[config.mk]
export PLATFORM = asap7
export DESIGN_NAME = div_sequencer
export DESIGN_NICKNAME = d
export VERILOG_FILES = /design/src/rtl/div_sequencer.sv
export SDC_FILE = /design/constraint.sdc
export NUM_CORES = 1
export LEC_CHECK = 0
export BUFFER_PORTS_ARGS = -buffer_cell BUFx2_ASAP7_75t_R
export CELL_PAD_IN_SITES_DETAIL_PLACEMENT = 1
export CELL_PAD_IN_SITES_GLOBAL_PLACEMENT = 2
export CORE_ASPECT_RATIO = 1.25
export CORE_MARGIN = 1.5
export CORE_UTILIZATION = 25
export CORNER = TC
export DETAILED_ROUTE_END_ITERATION = 16
export PLACE_DENSITY_LB_ADDON = 0.15
export SYNTH_ARGS = -nofsm -noshare
export SYNTH_HDL_FRONTEND = slang
export SYNTH_SLANG_ARGS = --single-unit
[constraint.sdc]
# times in ps, capacitances in fF
create_clock -name clk -period 695 [get_ports clk]
set_input_delay 34.75 -clock clk [delete_from_list [all_inputs] [get_ports clk]]
set_output_delay 34.75 -clock clk [all_outputs]
set_load 5 [all_outputs]
[src/rtl/div_sequencer.sv]
// Multi-cycle radix-2 restoring divider controller for DIV/DIVU.
// Stalls EX while dividing and produces one HI (remainder) / LO (quotient) write.
module div_sequencer #(
  parameter int WIDTH = 32,
  parameter int CNT_W = 6
) (
  input  logic             clk,
  input  logic             rst,
  input  logic             start_i,
  input  logic             signed_i,
  input  logic [WIDTH-1:0] dividend_i,
  input  logic [WIDTH-1:0] divisor_i,
  input  logic             annul_i,
  output logic             stall_o,
  output logic             done_o,
  output logic             hilo_en_o,
  output logic [WIDTH-1:0] hi_o,
  output logic [WIDTH-1:0] lo_o
);

  typedef enum logic [1:0] {S_IDLE, S_ZERO, S_BUSY, S_DONE} state_t;

  localparam logic [CNT_W-1:0] LAST_CNT = CNT_W'(WIDTH - 1);

  state_t           state_reg, state_next;
  logic [CNT_W-1:0] cnt_reg;
  logic [WIDTH-1:0] rem_reg, quo_reg, dvs_reg, dvd_reg;
  logic [WIDTH-1:0] hi_reg, lo_reg;
  logic             neg_q_reg, neg_r_reg;

  logic             accept;
  logic             last_step;
  logic [WIDTH-1:0] dvd_abs, dvs_abs;
  logic [WIDTH-1:0] rem_shift, rem_step, quo_step;
  logic [WIDTH:0]   diff;
  logic             no_borrow;

  assign accept    = start_i & ~annul_i;
  assign last_step = (cnt_reg == LAST_CNT);

  assign dvd_abs = (signed_i & dividend_i[WIDTH-1]) ? -dividend_i : dividend_i;
  assign dvs_abs = (signed_i & divisor_i[WIDTH-1])  ? -divisor_i  : divisor_i;

  // One restoring step; the bit shifted out of rem counts as a guaranteed no-borrow.
  assign rem_shift = {rem_reg[WIDTH-2:0], quo_reg[WIDTH-1]};
  assign diff      = {1'b0, rem_shift} - {1'b0, dvs_reg};
  assign no_borrow = rem_reg[WIDTH-1] | ~diff[WIDTH];
  assign rem_step  = no_borrow ? diff[WIDTH-1:0] : rem_shift;
  assign quo_step  = {quo_reg[WIDTH-2:0], no_borrow};

  always_ff @(posedge clk) begin
    if (rst) begin
      state_reg <= S_IDLE;
    end else begin
      state_reg <= state_next;
    end
  end

  always_comb begin
    state_next = state_reg;
    case (state_reg)
      S_IDLE: begin
        if (accept) begin
          state_next = (divisor_i == '0) ? S_ZERO : S_BUSY;
        end
      end
      S_ZERO: state_next = annul_i ? S_IDLE : S_DONE;
      S_BUSY: begin
        if (annul_i) begin
          state_next = S_IDLE;
        end else if (last_step) begin
          state_next = S_DONE;
        end
      end
      S_DONE:  state_next = S_IDLE;
      default: state_next = S_IDLE;
    endcase
  end

  always_comb begin
    stall_o   = 1'b0;
    done_o    = 1'b0;
    hilo_en_o = 1'b0;
    case (state_reg)
      S_IDLE: stall_o = accept;
      S_ZERO: stall_o = 1'b1;
      S_BUSY: stall_o = 1'b1;
      S_DONE: begin
        done_o    = ~annul_i;
        hilo_en_o = ~annul_i;
      end
      default: ;
    endcase
  end

  // Datapath; hi/lo only change on a transition into DONE.
  always_ff @(posedge clk) begin
    if (rst) begin
      cnt_reg   <= '0;
      rem_reg   <= '0;
      quo_reg   <= '0;
      dvs_reg   <= '0;
      dvd_reg   <= '0;
      neg_q_reg <= 1'b0;
      neg_r_reg <= 1'b0;
      hi_reg    <= '0;
      lo_reg    <= '0;
    end else begin
      case (state_reg)
        S_IDLE: begin
          if (accept) begin
            cnt_reg   <= '0;
            rem_reg   <= '0;
            quo_reg   <= dvd_abs;
            dvs_reg   <= dvs_abs;
            dvd_reg   <= dividend_i;
            neg_q_reg <= signed_i & (dividend_i[WIDTH-1] ^ divisor_i[WIDTH-1]);
            neg_r_reg <= signed_i & dividend_i[WIDTH-1];
          end
        end
        S_ZERO: begin
          if (!annul_i) begin
            hi_reg <= dvd_reg;
            lo_reg <= '1;
          end
        end
        S_BUSY: begin
          rem_reg <= rem_step;
          quo_reg <= quo_step;
          cnt_reg <= cnt_reg + 1'b1;
          if (last_step && !annul_i) begin
            hi_reg <= neg_r_reg ? -rem_step : rem_step;
            lo_reg <= neg_q_reg ? -quo_step : quo_step;
          end
        end
        default: ;
      endcase
    end
  end

  assign hi_o = hi_reg;
  assign lo_o = lo_reg;

endmodule

==> flow_metrics.env, run 1 <==
export IMPL_p_comb_share_pct=30.9
export IMPL_crit_slowest_cell="DFFHQNx1"
export IMPL_cts_root_buf="BUFx8"
export IMPL_synth_cells=1755
export IMPL_whs_endpoint="dvd_reg[7]"
export IMPL_power_internal_mw=0.6808
export IMPL_cts_tree="built"
export IMPL_drive_above_1_share_pct=44.93
export IMPL_cts_buffers=15
export IMPL_finalPower_mw=0.9945
export IMPL_worstSetupPathType="flip-flop to flip-flop"
export IMPL_yosys_cell_count_top_type="DFFHQNx1"
export IMPL_cp_max_fo=12
export IMPL_syn_cell_area_um2=218.5
export IMPL_startpoint_type="flip-flop"
export IMPL_netlist_area_leader_share_pct=26.96
export IMPL_finalCriticalPeriod_ps=665.8
export IMPL_slowest_delay_ps=67
export IMPL_drc=0
export IMPL_reg2reg_from="quo_reg[31]"
export IMPL_start_util_pct=25.33
export IMPL_outcome="complete, no violations"
export IMPL_clk_latency_ps=85
export IMPL_rows=121
export IMPL_p_sw_share_pct=31.52
export IMPL_wl_um=6629
export IMPL_worstPathCellList="INVx1 -> NOR2x1 -> FAx1 -> MAJx2 -> OA21x2 -> AO21x1 -> NAND3x1 -> AO21x1 -> NAND2x1 -> BUFx6f -> AOI21x1 -> AND3x1 -> AND5x1 -> AND5x1 -> AOI21x1 -> AO32x1"
export IMPL_post_drt_wl_per_cell_um=3.048
export IMPL_die_w_um=29.44
export IMPL_synth_area_top_cells="DFFHQNx1 (27%), XNOR2x2 (9.5%), OA211x2 (6.5%)"
export IMPL_numPortBuffers=135
export IMPL_maxSlewHeadroom_pct=24.57
export IMPL_worstSetupEndpointType="flip-flop"
export IMPL_synth_cell_types=38
export IMPL_cap_viol_max_count=0
export IMPL_crit_buf_inv=2
export IMPL_vdd_drop_max_mv=2.167
export IMPL_fmax_ghz=1.502
export IMPL_hold_buffers=38
export IMPL_tns_ps=0
export IMPL_synth_common_cells="DFFHQNx1 (202), INVx1 (155), XNOR2x2 (129), OA211x2 (121), BUFx2 (116)"
export IMPL_cp_top_family="simple AND/OR/NAND/NOR gates"
export IMPL_sequentialPowerShare_pct=38.2
export IMPL_postSynthAreaPerCell_um2=0.1245
export IMPL_wl_m3_um=3416
export IMPL_dr_wl_m4_um=264
export IMPL_clockBufferDepth=3
export IMPL_grt_overflow=0
export IMPL_drt_iter0_drc=286
export IMPL_clock_sinks=202
export IMPL_core_area_um2=862.7
export IMPL_worst_pin_slew_ps=241.4
export IMPL_syn_num_nets=1825
export IMPL_gp_congestion=0.5656
export IMPL_cts_resized=0
export IMPL_post_dp_cell_area_um2=232.3
export IMPL_ff2ff_setup_slack_ps=29
export IMPL_hold_start="dividend_i[7]"
export IMPL_synthFlopType="DFFHQNx1"
export IMPL_hp_class="primary input to flip-flop"
export IMPL_ant_nets=0
export IMPL_ys_async_sr_fraction_pct=0
export IMPL_vias_per_cell=7.560
export IMPL_p_sw_mw=0.3135
export IMPL_drtPass1Iterations=5
export IMPL_n_antenna_cell=0
export IMPL_r2r_end="hi_o[30]"
export IMPL_hpwlAfterDp_um=5067
export IMPL_finalHoldViolations=0
export IMPL_grt_usage_pct=7.258
export IMPL_grt_max_degree=88
export IMPL_ys_warn_count=1
export IMPL_grt_pass1_wl_um=9653
export IMPL_wl_m2_um=2813
export IMPL_yosysTopAreaCell="DFFHQNx1"
export IMPL_fin_crit_sh_pct=95.80
export IMPL_required_ps=772
export IMPL_nNetsFinal=1934
export IMPL_seq_area_frac_synth_pct=26.96
export IMPL_ios=136
export IMPL_fin_skew_ps=7.964
export IMPL_die_area_um2=1061
export IMPL_ys_ff_latch=202
export IMPL_cts_clk_slew_worst_paths_ps=18
export IMPL_grt_pass1_vias=15590
export IMPL_vias=16440
export IMPL_postCtsSetupBuffers=0
export IMPL_fin_area_um2=241.1
export IMPL_r2r_cells=16
export IMPL_setup_viol=0
export IMPL_leakagePower_nw=231.9
export IMPL_die_y_um=36.05
export IMPL_holdPathStages=3
export IMPL_rsz0062_at_grt="no"
export IMPL_final_max_slew_viol_count=0
export IMPL_pwr_share_clk_pct=30.9
export IMPL_powerDensity_nw_per_um2=4125
export IMPL_syn_to_final_growth_pct=10.34
export IMPL_worstPathArrival_ps=743
export IMPL_cts_htree_levels=1
-- worst reg2reg max path: stages, from the launching register on --
cell and delay (ps):
DFFHQNx1 67, INVx1 28, NOR2x1 20, FAx1 28, MAJx2 38, OA21x2 27, AO21x1 35, NAND3x1 36
AO21x1 60, NAND2x1 48, BUFx6f 35, AOI21x1 26, AND3x1 52, AND5x1 66, AND5x1 51, AOI21x1 11
AO32x1 32
-- layout make-up --
cell class                 instances  area [um^2]
clock buffer                      20        5.278
multi-input combinational       1282        144.4
clock inverter                     5       0.7290
fill                            4558        621.6
inverter                         155        6.809
tap                              303        8.835
sequential                       202        58.90
timing repair buffer             208        16.15
-- cells by family (layout without fill, tap and decap cells) --
| group | count (synthesis) | after routing | share of synthesized area, % |
|---|---|---|---|
| AOI/OAI and AO/OA | 557 | 557 | 30.64 |
| xor gates and xnor gates | 159 | 159 | 11.68 |
| adders and majority gates | 6 | 6 | 0.3937 |
| buffers and inverters | 271 | 388 | 6.973 |
| DFF | 202 | 202 | 26.96 |
| and+or+nand+nor | 560 | 560 | 23.36 |
-- placed cells by master (no fill, tap or decap), drive strengths merged, types with 3 or more instances in the layout --
cell type	netlist	layout
BUF	116	228
DFFHQN	202	202
INV	155	159
XNOR2	130	130
OA211	121	121
AND2	114	114
NAND2	107	107
OA21	107	107
AO21	107	107
AND3	89	89
OR3	67	67
NOR2	63	63
OR2	56	56
AOI21	40	40
AO221	34	34
XOR2	29	29
OAI21	25	25
OA222	22	22
AND4	21	21
OAI22	17	17
AO22	16	16
AO32	15	15
AOI211	15	15
OR4	14	14
AOI221	9	9
NOR3	9	9
AND5	9	9
NAND3	7	7
OA22	7	7
OA31	6	6
AOI22	6	6
MAJ	5	5
AO31	5	5
OR5	4	4
AO211	3	3
-- power groups by stage --
stage / Sequential, mW / Combinational [mW] / Clock [mW]
final: 0.380 / 0.308 / 0.307
after global routing: 0.380 / 0.323 / 0.324
after CTS: 0.381 / 0.310 / 0.314
after detailed placement: 0.391 / 0.306 / 0
after global placement: 0.392 / 0.305 / 0
after floorplan: 0.386 / 0.260 / 0
-- how the worst max path moves through the flow --
stage,cells past startpoint,startpoint,endpoint,slack [ps]
floorplan,17,quo_reg[31],hi_o[28],101
global placement,14,dividend_i[3],quo_reg[31],48
detailed placement,16,quo_reg[31],hi_o[21],37
CTS,16,quo_reg[31],hi_o[30],33
global route,16,quo_reg[31],hi_o[30],4
finish,16,quo_reg[31],hi_o[30],29
-- metal layers --
metal	GRT usage [%]	share of wire, %	vias to the layer above
M7	0	0	-
M6	0	0	0
M5	1.120	2.0	0
M4	1.067	4.0	77
M3	16.17	52	456
M2	16.42	42	9470
M1	-	-	6441
-- per-stage QoR --
stage | std cells | hold WS [ps] | utilization (%) | worst slack, ps
6_report | 2175 | 5.552 | 27.95 | 29.17
5_1_grt | 2175 | 0.6414 | 27.95 | 4.433
4_1_cts | 2175 | 0.09563 | 27.95 | 32.97
3_5_place_dp | 2112 | 60.37 | 26.93 | 36.61
3_3_place_gp | 2112 | 60.88 | 26.93 | 47.91
2_1_floorplan | 1755 | 47.82 | - | 101.2
(Power assumes the default switching activity.)
==> run 2, diff against run 1 <==
--- a/config.mk
+++ b/config.mk
@@ -12,6 +12,7 @@
 export CORE_MARGIN = 1.5
 export CORE_UTILIZATION = 25
 export CORNER = TC
+export CTS_CLUSTER_SIZE = 20
 export DETAILED_ROUTE_END_ITERATION = 16
 export PLACE_DENSITY_LB_ADDON = 0.15
 export SYNTH_ARGS = -nofsm -noshare
==> constraint.sdc (replaced) <==
# times in ps, capacitances in fF
create_clock -name clk -period 840 [get_ports clk]
set_input_delay 42 -clock clk [delete_from_list [all_inputs] [get_ports clk]]
set_output_delay 42 -clock clk [all_outputs]
set_load 5 [all_outputs]
==> run 2 against run 1 <==
  * Clock power is 22% lower
  * Sequential share of layout area is 0.29 points higher
  * Global-route usage hardly changed
  * Combinational power is 19% lower
  * Core utilization is 0.33 points lower
  * Die area stayed put
  * Sequential power is 17% lower
  * Non-clock buffer count is 24 lower
  * Critical path type unchanged
  * Largest cell class unchanged
  * Largest power group unchanged
==> flow_metrics.env, run 2 (synthesis gave the netlist of run 1 again) <==
export IMPL_cts_tree="built"
export IMPL_vias_per_cell=7.700
export IMPL_r2r_cells=15
export IMPL_cts_clk_slew_worst_paths_ps=16
export IMPL_final_max_slew_viol_count=0
export IMPL_final_cell_mix="DFFHQNx1 (202), BUFx2 (167), INVx1 (154)"
export IMPL_ios=136
export IMPL_crit_slowest_cell="AND5x1"
export IMPL_fin_skew_ps=8.551
export IMPL_whs_endpoint="state_reg[1]"
export IMPL_final_common_cell="DFFHQNx1"
export IMPL_core_area_um2=862.7
export IMPL_powerDensity_nw_per_um2=3385
export IMPL_finalWorstSetupSlack_ps=150.9
export IMPL_holdPathStages=3
export IMPL_n_antenna_cell=0
export IMPL_worstSetupEndpointType="flip-flop"
export IMPL_grt_pass1_vias=15310
export IMPL_cp_top_family="simple AND/OR/NAND/NOR gates"
export IMPL_hold_slack_ps=8.832
export IMPL_slowest_delay_ps=84
export IMPL_hold_start="annul_i"
export IMPL_drt_iter0_drc=311
export IMPL_grt_max_degree=99
export IMPL_die_w_um=29.44
export IMPL_finalCriticalPeriod_ps=689.1
export IMPL_cp_max_fo=16
export IMPL_grt_overflow=0
export IMPL_drc=0
export IMPL_vias=16560
export IMPL_final_core_util_pct=27.62
export IMPL_ant_nets=0
export IMPL_clock_sinks=202
export IMPL_wl_m3_um=3408
export IMPL_worst_pin_slew_ps=227.5
export IMPL_cts_buffers=15
export IMPL_place_ws_ps=158.5
export IMPL_grt_pass1_wl_um=9667
export IMPL_dr_wl_m4_um=262
export IMPL_worstSetupPathType="flip-flop to flip-flop"
export IMPL_die_area_um2=1061
export IMPL_fin_crit_sh_pct=82.04
export IMPL_outcome="complete, no violations"
export IMPL_setup_viol=0
export IMPL_finalHoldViolations=0
export IMPL_wl_um=6672
export IMPL_required_ps=914
export IMPL_tns_ps=0
export IMPL_crit_buf_inv=1
export IMPL_gp_congestion=0.5641
export IMPL_hp_class="primary input to flip-flop"
export IMPL_cpMostUsedCell="AND5x1"
export IMPL_drive_above_1_share_pct=44.18
export IMPL_maxSlewHeadroom_pct=28.92
export IMPL_cts_root_buf="BUFx8"
export IMPL_worstPathCellList="INVx1 -> NOR2x1 -> FAx1 -> MAJx2 -> OA21x2 -> AO21x1 -> NAND3x1 -> AO21x1 -> AO22x1 -> AO32x1 -> AND5x1 -> AND5x1 -> AND5x1 -> AOI21x1 -> AO32x1"
export IMPL_startpoint_type="flip-flop"
export IMPL_fmax_ghz=1.451
export IMPL_ff2ff_setup_slack_ps=151
export IMPL_wl_m2_um=2862
export IMPL_finalPower_mw=0.8065
export IMPL_cap_viol_max_count=0
export IMPL_leakagePower_nw=227.1
export IMPL_syn_to_final_growth_pct=9.035
export IMPL_vdd_drop_max_mv=1.743
export IMPL_grt_usage_pct=7.287
export IMPL_die_y_um=36.05
export IMPL_drtPass1Iterations=4
export IMPL_cts_htree_levels=1
export IMPL_crit_start="quo_reg[31]"
export IMPL_rsz0062_at_grt="no"
export IMPL_rows=121
export IMPL_hpwlAfterDp_um=5082
export IMPL_post_drt_wl_per_cell_um=3.103
export IMPL_clk_latency_ps=85
export IMPL_numPortBuffers=135
export IMPL_r2r_end="hi_o[30]"
export IMPL_clockBufferDepth=3
export IMPL_worstPathArrival_ps=763
export IMPL_start_util_pct=25.33
export IMPL_postCtsSetupBuffers=0
export IMPL_nNetsFinal=1910
export IMPL_reg2reg_from="quo_reg[31]"
-- run 2: cell count changes in the layout (fill, tap and decap cells not counted) --
cell,previous run,this run
BUFx2,174,167
BUFx24,1,0
BUFx3,30,15
BUFx6f,4,3
CKINVDCx5p33,1,0
INVx3,2,5
INVx5,1,0
INVx6,2,0
-- run 2: report_power, final --
group,total (mW),internal [mW],switching [mW]
registers,0.316,0.301,0.0155
clock network,0.239,0.127,0.113
logic,0.251,0.125,0.126
total,0.806,0.552,0.254
-- run 2: per-layer routing --
metal | global-route usage, % | share of wire (%)
M4 | 0.9946 | 3.9
M5 | 1.142 | 2.1
M3 | 15.85 | 51
M2 | 17.00 | 43
M7 | 0 | 0
M6 | 0 | 0
-- run 2: worst max-delay path by stage --
stage | endpoint | slack, ps | cells past startpoint
finish | hi_o[30] | 151 | 15
global route | hi_o[22] | 134 | 15
global placement | hi_o[26] | 166 | 15
CTS | hi_o[26] | 153 | 15
detailed placement | hi_o[26] | 158 | 15
floorplan | hi_o[28] | 246 | 17
-- run 2: per-stage QoR --
stage / std cells / instance area, um^2
floorplan: 1755 / 218.5
global placement: 2094 / 230.4
detailed placement: 2095 / 230.6
CTS: 2150 / 238.2
global route: 2150 / 238.2
finish: 2150 / 238.2
-- run 2: area by class of cell --
| class | count | area, um^2 |
|---|---|---|
| flip-flops and latches | 202 | 58.90 |
| well taps | 303 | 8.835 |
| fillers | 4497 | 624.4 |
| clock inverters | 4 | 0.2916 |
| clock buffers | 20 | 5.045 |
| repair buffers | 184 | 13.98 |
| inverters | 155 | 6.809 |
| multi-input cells | 1282 | 144.4 |
-- run 2: what timing repair did --
action                                  in CTS  in global routing
endpoints found under the setup margin       0                  0
hold buffers                                31                  0
resized for setup                            0                  0
hold endpoints to repair                    31                  0
-- run 2: tightest hold or removal path: cells and delay by family --
kind	cells	cell delay (ps)
buffers and inverters	2	41
and+or+nand+nor	1	20
==> run 3, diff against run 2 <==
==> constraint.sdc (replaced) <==
# times in ps, capacitances in fF
create_clock -name clk -period 720 [get_ports clk]
set_input_delay 36 -clock clk [delete_from_list [all_inputs] [get_ports clk]]
set_output_delay 36 -clock clk [all_outputs]
set_load 5 [all_outputs]
==> run 3 against run 2 <==
  * Clock power grew 29%
  * Count of clock-buffer cells in the layout rose by 2
  * First-iteration DRC count increased by 2.3%
  * Final area up 1.1%
  * Largest cell class unchanged
==> flow_metrics.env, run 3 (synthesis gave the netlist of run 1 again) <==
export IMPL_startpoint_type="flip-flop"
export IMPL_finalCriticalPeriod_ps=665.9
export IMPL_final_common_cell="DFFHQNx1"
export IMPL_grt_pass1_vias=15350
export IMPL_busiest_layer="M2"
export IMPL_ff2ff_setup_slack_ps=54
export IMPL_start_util_pct=25.33
export IMPL_finalHoldViolations=0
export IMPL_p_comb_share_pct=30.5
export IMPL_ios=136
export IMPL_worstSetupPathType="flip-flop to flip-flop"
export IMPL_setup_viol=0
export IMPL_grt_overflow=0
export IMPL_fin_skew_ps=9.470
export IMPL_drt_iter0_drc=318
export IMPL_power_internal_mw=0.6752
export IMPL_n_antenna_cell=0
export IMPL_die_area_um2=1061
export IMPL_reg2reg_from="quo_reg[31]"
export IMPL_clock_sinks=202
export IMPL_wl_m2_um=2813
export IMPL_hp_class="primary input to flip-flop"
export IMPL_hold_slack_ps=7.735
export IMPL_fill_cells=4563
export IMPL_drc=0
export IMPL_post_drt_wl_per_cell_um=3.052
export IMPL_cp_endpoint="hi_o[27]"
export IMPL_syn_to_final_growth_pct=10.26
export IMPL_cap_viol_max_count=0
export IMPL_p_sw_mw=0.2976
export IMPL_crit_start="quo_reg[31]"
export IMPL_core_area_um2=862.7
export IMPL_rows=121
export IMPL_die_y_um=36.05
export IMPL_grt_pass1_wl_um=9576
export IMPL_fin_crit_sh_pct=92.48
export IMPL_worst_pin_slew_ps=262.7
export IMPL_cts_buffers=15
export IMPL_grt_usage_pct=7.237
export IMPL_fmax_ghz=1.502
export IMPL_rsz0062_at_grt="no"
export IMPL_worstPathArrival_ps=727
export IMPL_powerDensity_nw_per_um2=4039
export IMPL_grt_max_degree=91
export IMPL_clockBufferDepth=3
export IMPL_worstSetupEndpointType="flip-flop"
export IMPL_gr_usage_m4_pct=1.157
export IMPL_die_w_um=29.44
export IMPL_r2r_cells=16
export IMPL_final_max_slew_viol_count=0
export IMPL_cp_max_fo=12
export IMPL_ant_nets=0
export IMPL_r2r_end="hi_o[27]"
export IMPL_cts_root_buf="BUFx8"
export IMPL_wl_m3_um=3392
export IMPL_hpwlAfterDp_um=5100
export IMPL_p_sw_share_pct=30.59
export IMPL_dr_wl_m4_um=261
export IMPL_cts_tree="built"
export IMPL_sequentialPowerShare_pct=37.8
export IMPL_final_cell_mix="DFFHQNx1 (202), BUFx2 (176), INVx1 (154)"
export IMPL_required_ps=782
export IMPL_wl_um=6619
export IMPL_outcome="complete, no violations"
export IMPL_dp_cells=2103
export IMPL_m2_usage_pct=16.44
export IMPL_cts_clk_slew_worst_paths_ps=16
export IMPL_cts_htree_levels=1
export IMPL_grtUsagem3_pct=15.94
export IMPL_gp_congestion=0.5532
export IMPL_final_cells=2169
export IMPL_postCtsSetupBuffers=0
export IMPL_vdd_drop_max_mv=2.182
export IMPL_vias=16190
export IMPL_maxSlewHeadroom_pct=17.90
export IMPL_nNetsFinal=1929
export IMPL_numPortBuffers=135
export IMPL_drtPass1Iterations=4
export IMPL_pwr_share_clk_pct=31.8
export IMPL_clk_latency_ps=86
export IMPL_vias_per_cell=7.462
export IMPL_drive_above_1_share_pct=44.75
export IMPL_tns_ps=0
export IMPL_leakagePower_nw=232.0
==> run 3: cell count changes in the layout (fill, tap and decap cells not counted) <==
cell	before	now
BUFx2	167	176
BUFx3	15	18
BUFx6f	3	9
BUFx4f	1	2
BUFx24	0	2
INVx3	5	2
INVx6	0	1
==> run 3: stage by stage <==
stage / utilization [%] / setup WS, ps / instance area [um^2] / total power, mW
2_1_floorplan: - / 126.2 / 218.5 / 0.6238
3_3_place_gp: 26.84 / 72.14 / 231.6 / 0.6722
3_5_place_dp: 26.84 / 66.47 / 231.6 / 0.6729
4_1_cts: 27.87 / 56.96 / 240.4 / 0.9815
5_1_grt: 27.93 / 35.55 / 240.9 / 1.004
6_report: 27.93 / 54.13 / 240.9 / 0.9730
==> run 3: cell type report <==
type / count / area (um^2) / area share [%]
Inverter: 155 / 6.809 / 2.826
Sequential cell: 202 / 58.90 / 24.45
Tap cell: 303 / 8.835 / 3.667
Clock inverter: 2 / 0.1895 / 0.07867
Timing Repair Buffer: 203 / 15.85 / 6.578
Multi-Input combinational cell: 1282 / 144.4 / 59.92
Clock buffer: 22 / 5.963 / 2.475
==> run 3: how the worst min path moves through the flow <==
| stage | startpoint | endpoint | cells past startpoint |
|---|---|---|---|
| global route | dividend_i[27] | dvd_reg[27] | 3 |
| global placement | hi_o[1] | hi_o[1] | 1 |
| floorplan | dividend_i[30] | quo_reg[30] | 2 |
| CTS | divisor_i[25] | dvs_reg[25] | 3 |
| finish | dividend_i[3] | dvd_reg[3] | 3 |
| detailed placement | hi_o[1] | hi_o[1] | 1 |
==> run 3: worst max-delay path, cell delays in order, from the launching register on <==
cell,delay [ps]
DFFHQNx1,65
INVx1,26
NOR2x1,20
FAx1,29
MAJx2,37
OA21x2,26
AO21x1,35
NAND3x1,36
AO21x1,60
BUFx6f,39
AND2x2,39
AO221x1,50
AND4x1,43
AND5x1,54
AO21x1,27
XNOR2x2,36
AOI211x1,14
==> run 3: routing by layer <==
metal	up-vias	part of all wire (%)
M3	438	51
M4	85	3.9
M2	9232	42
M5	0	2.3
M1	6430	-
M6	0	0
M7	-	0
==> run 3: power by group through the flow <==
stage	combinational (mW)	clock (mW)	sequential, mW
after global placement	0.294	0	0.378
after global routing	0.311	0.325	0.368
after detailed placement	0.295	0	0.378
after CTS	0.299	0.315	0.368
final	0.296	0.309	0.367
after floorplan	0.251	0	0.373
==> run 3: repair_timing <==
action,CTS,global route
hold buffers,37,4
hold endpoints to repair,34,4
resized for setup,0,0
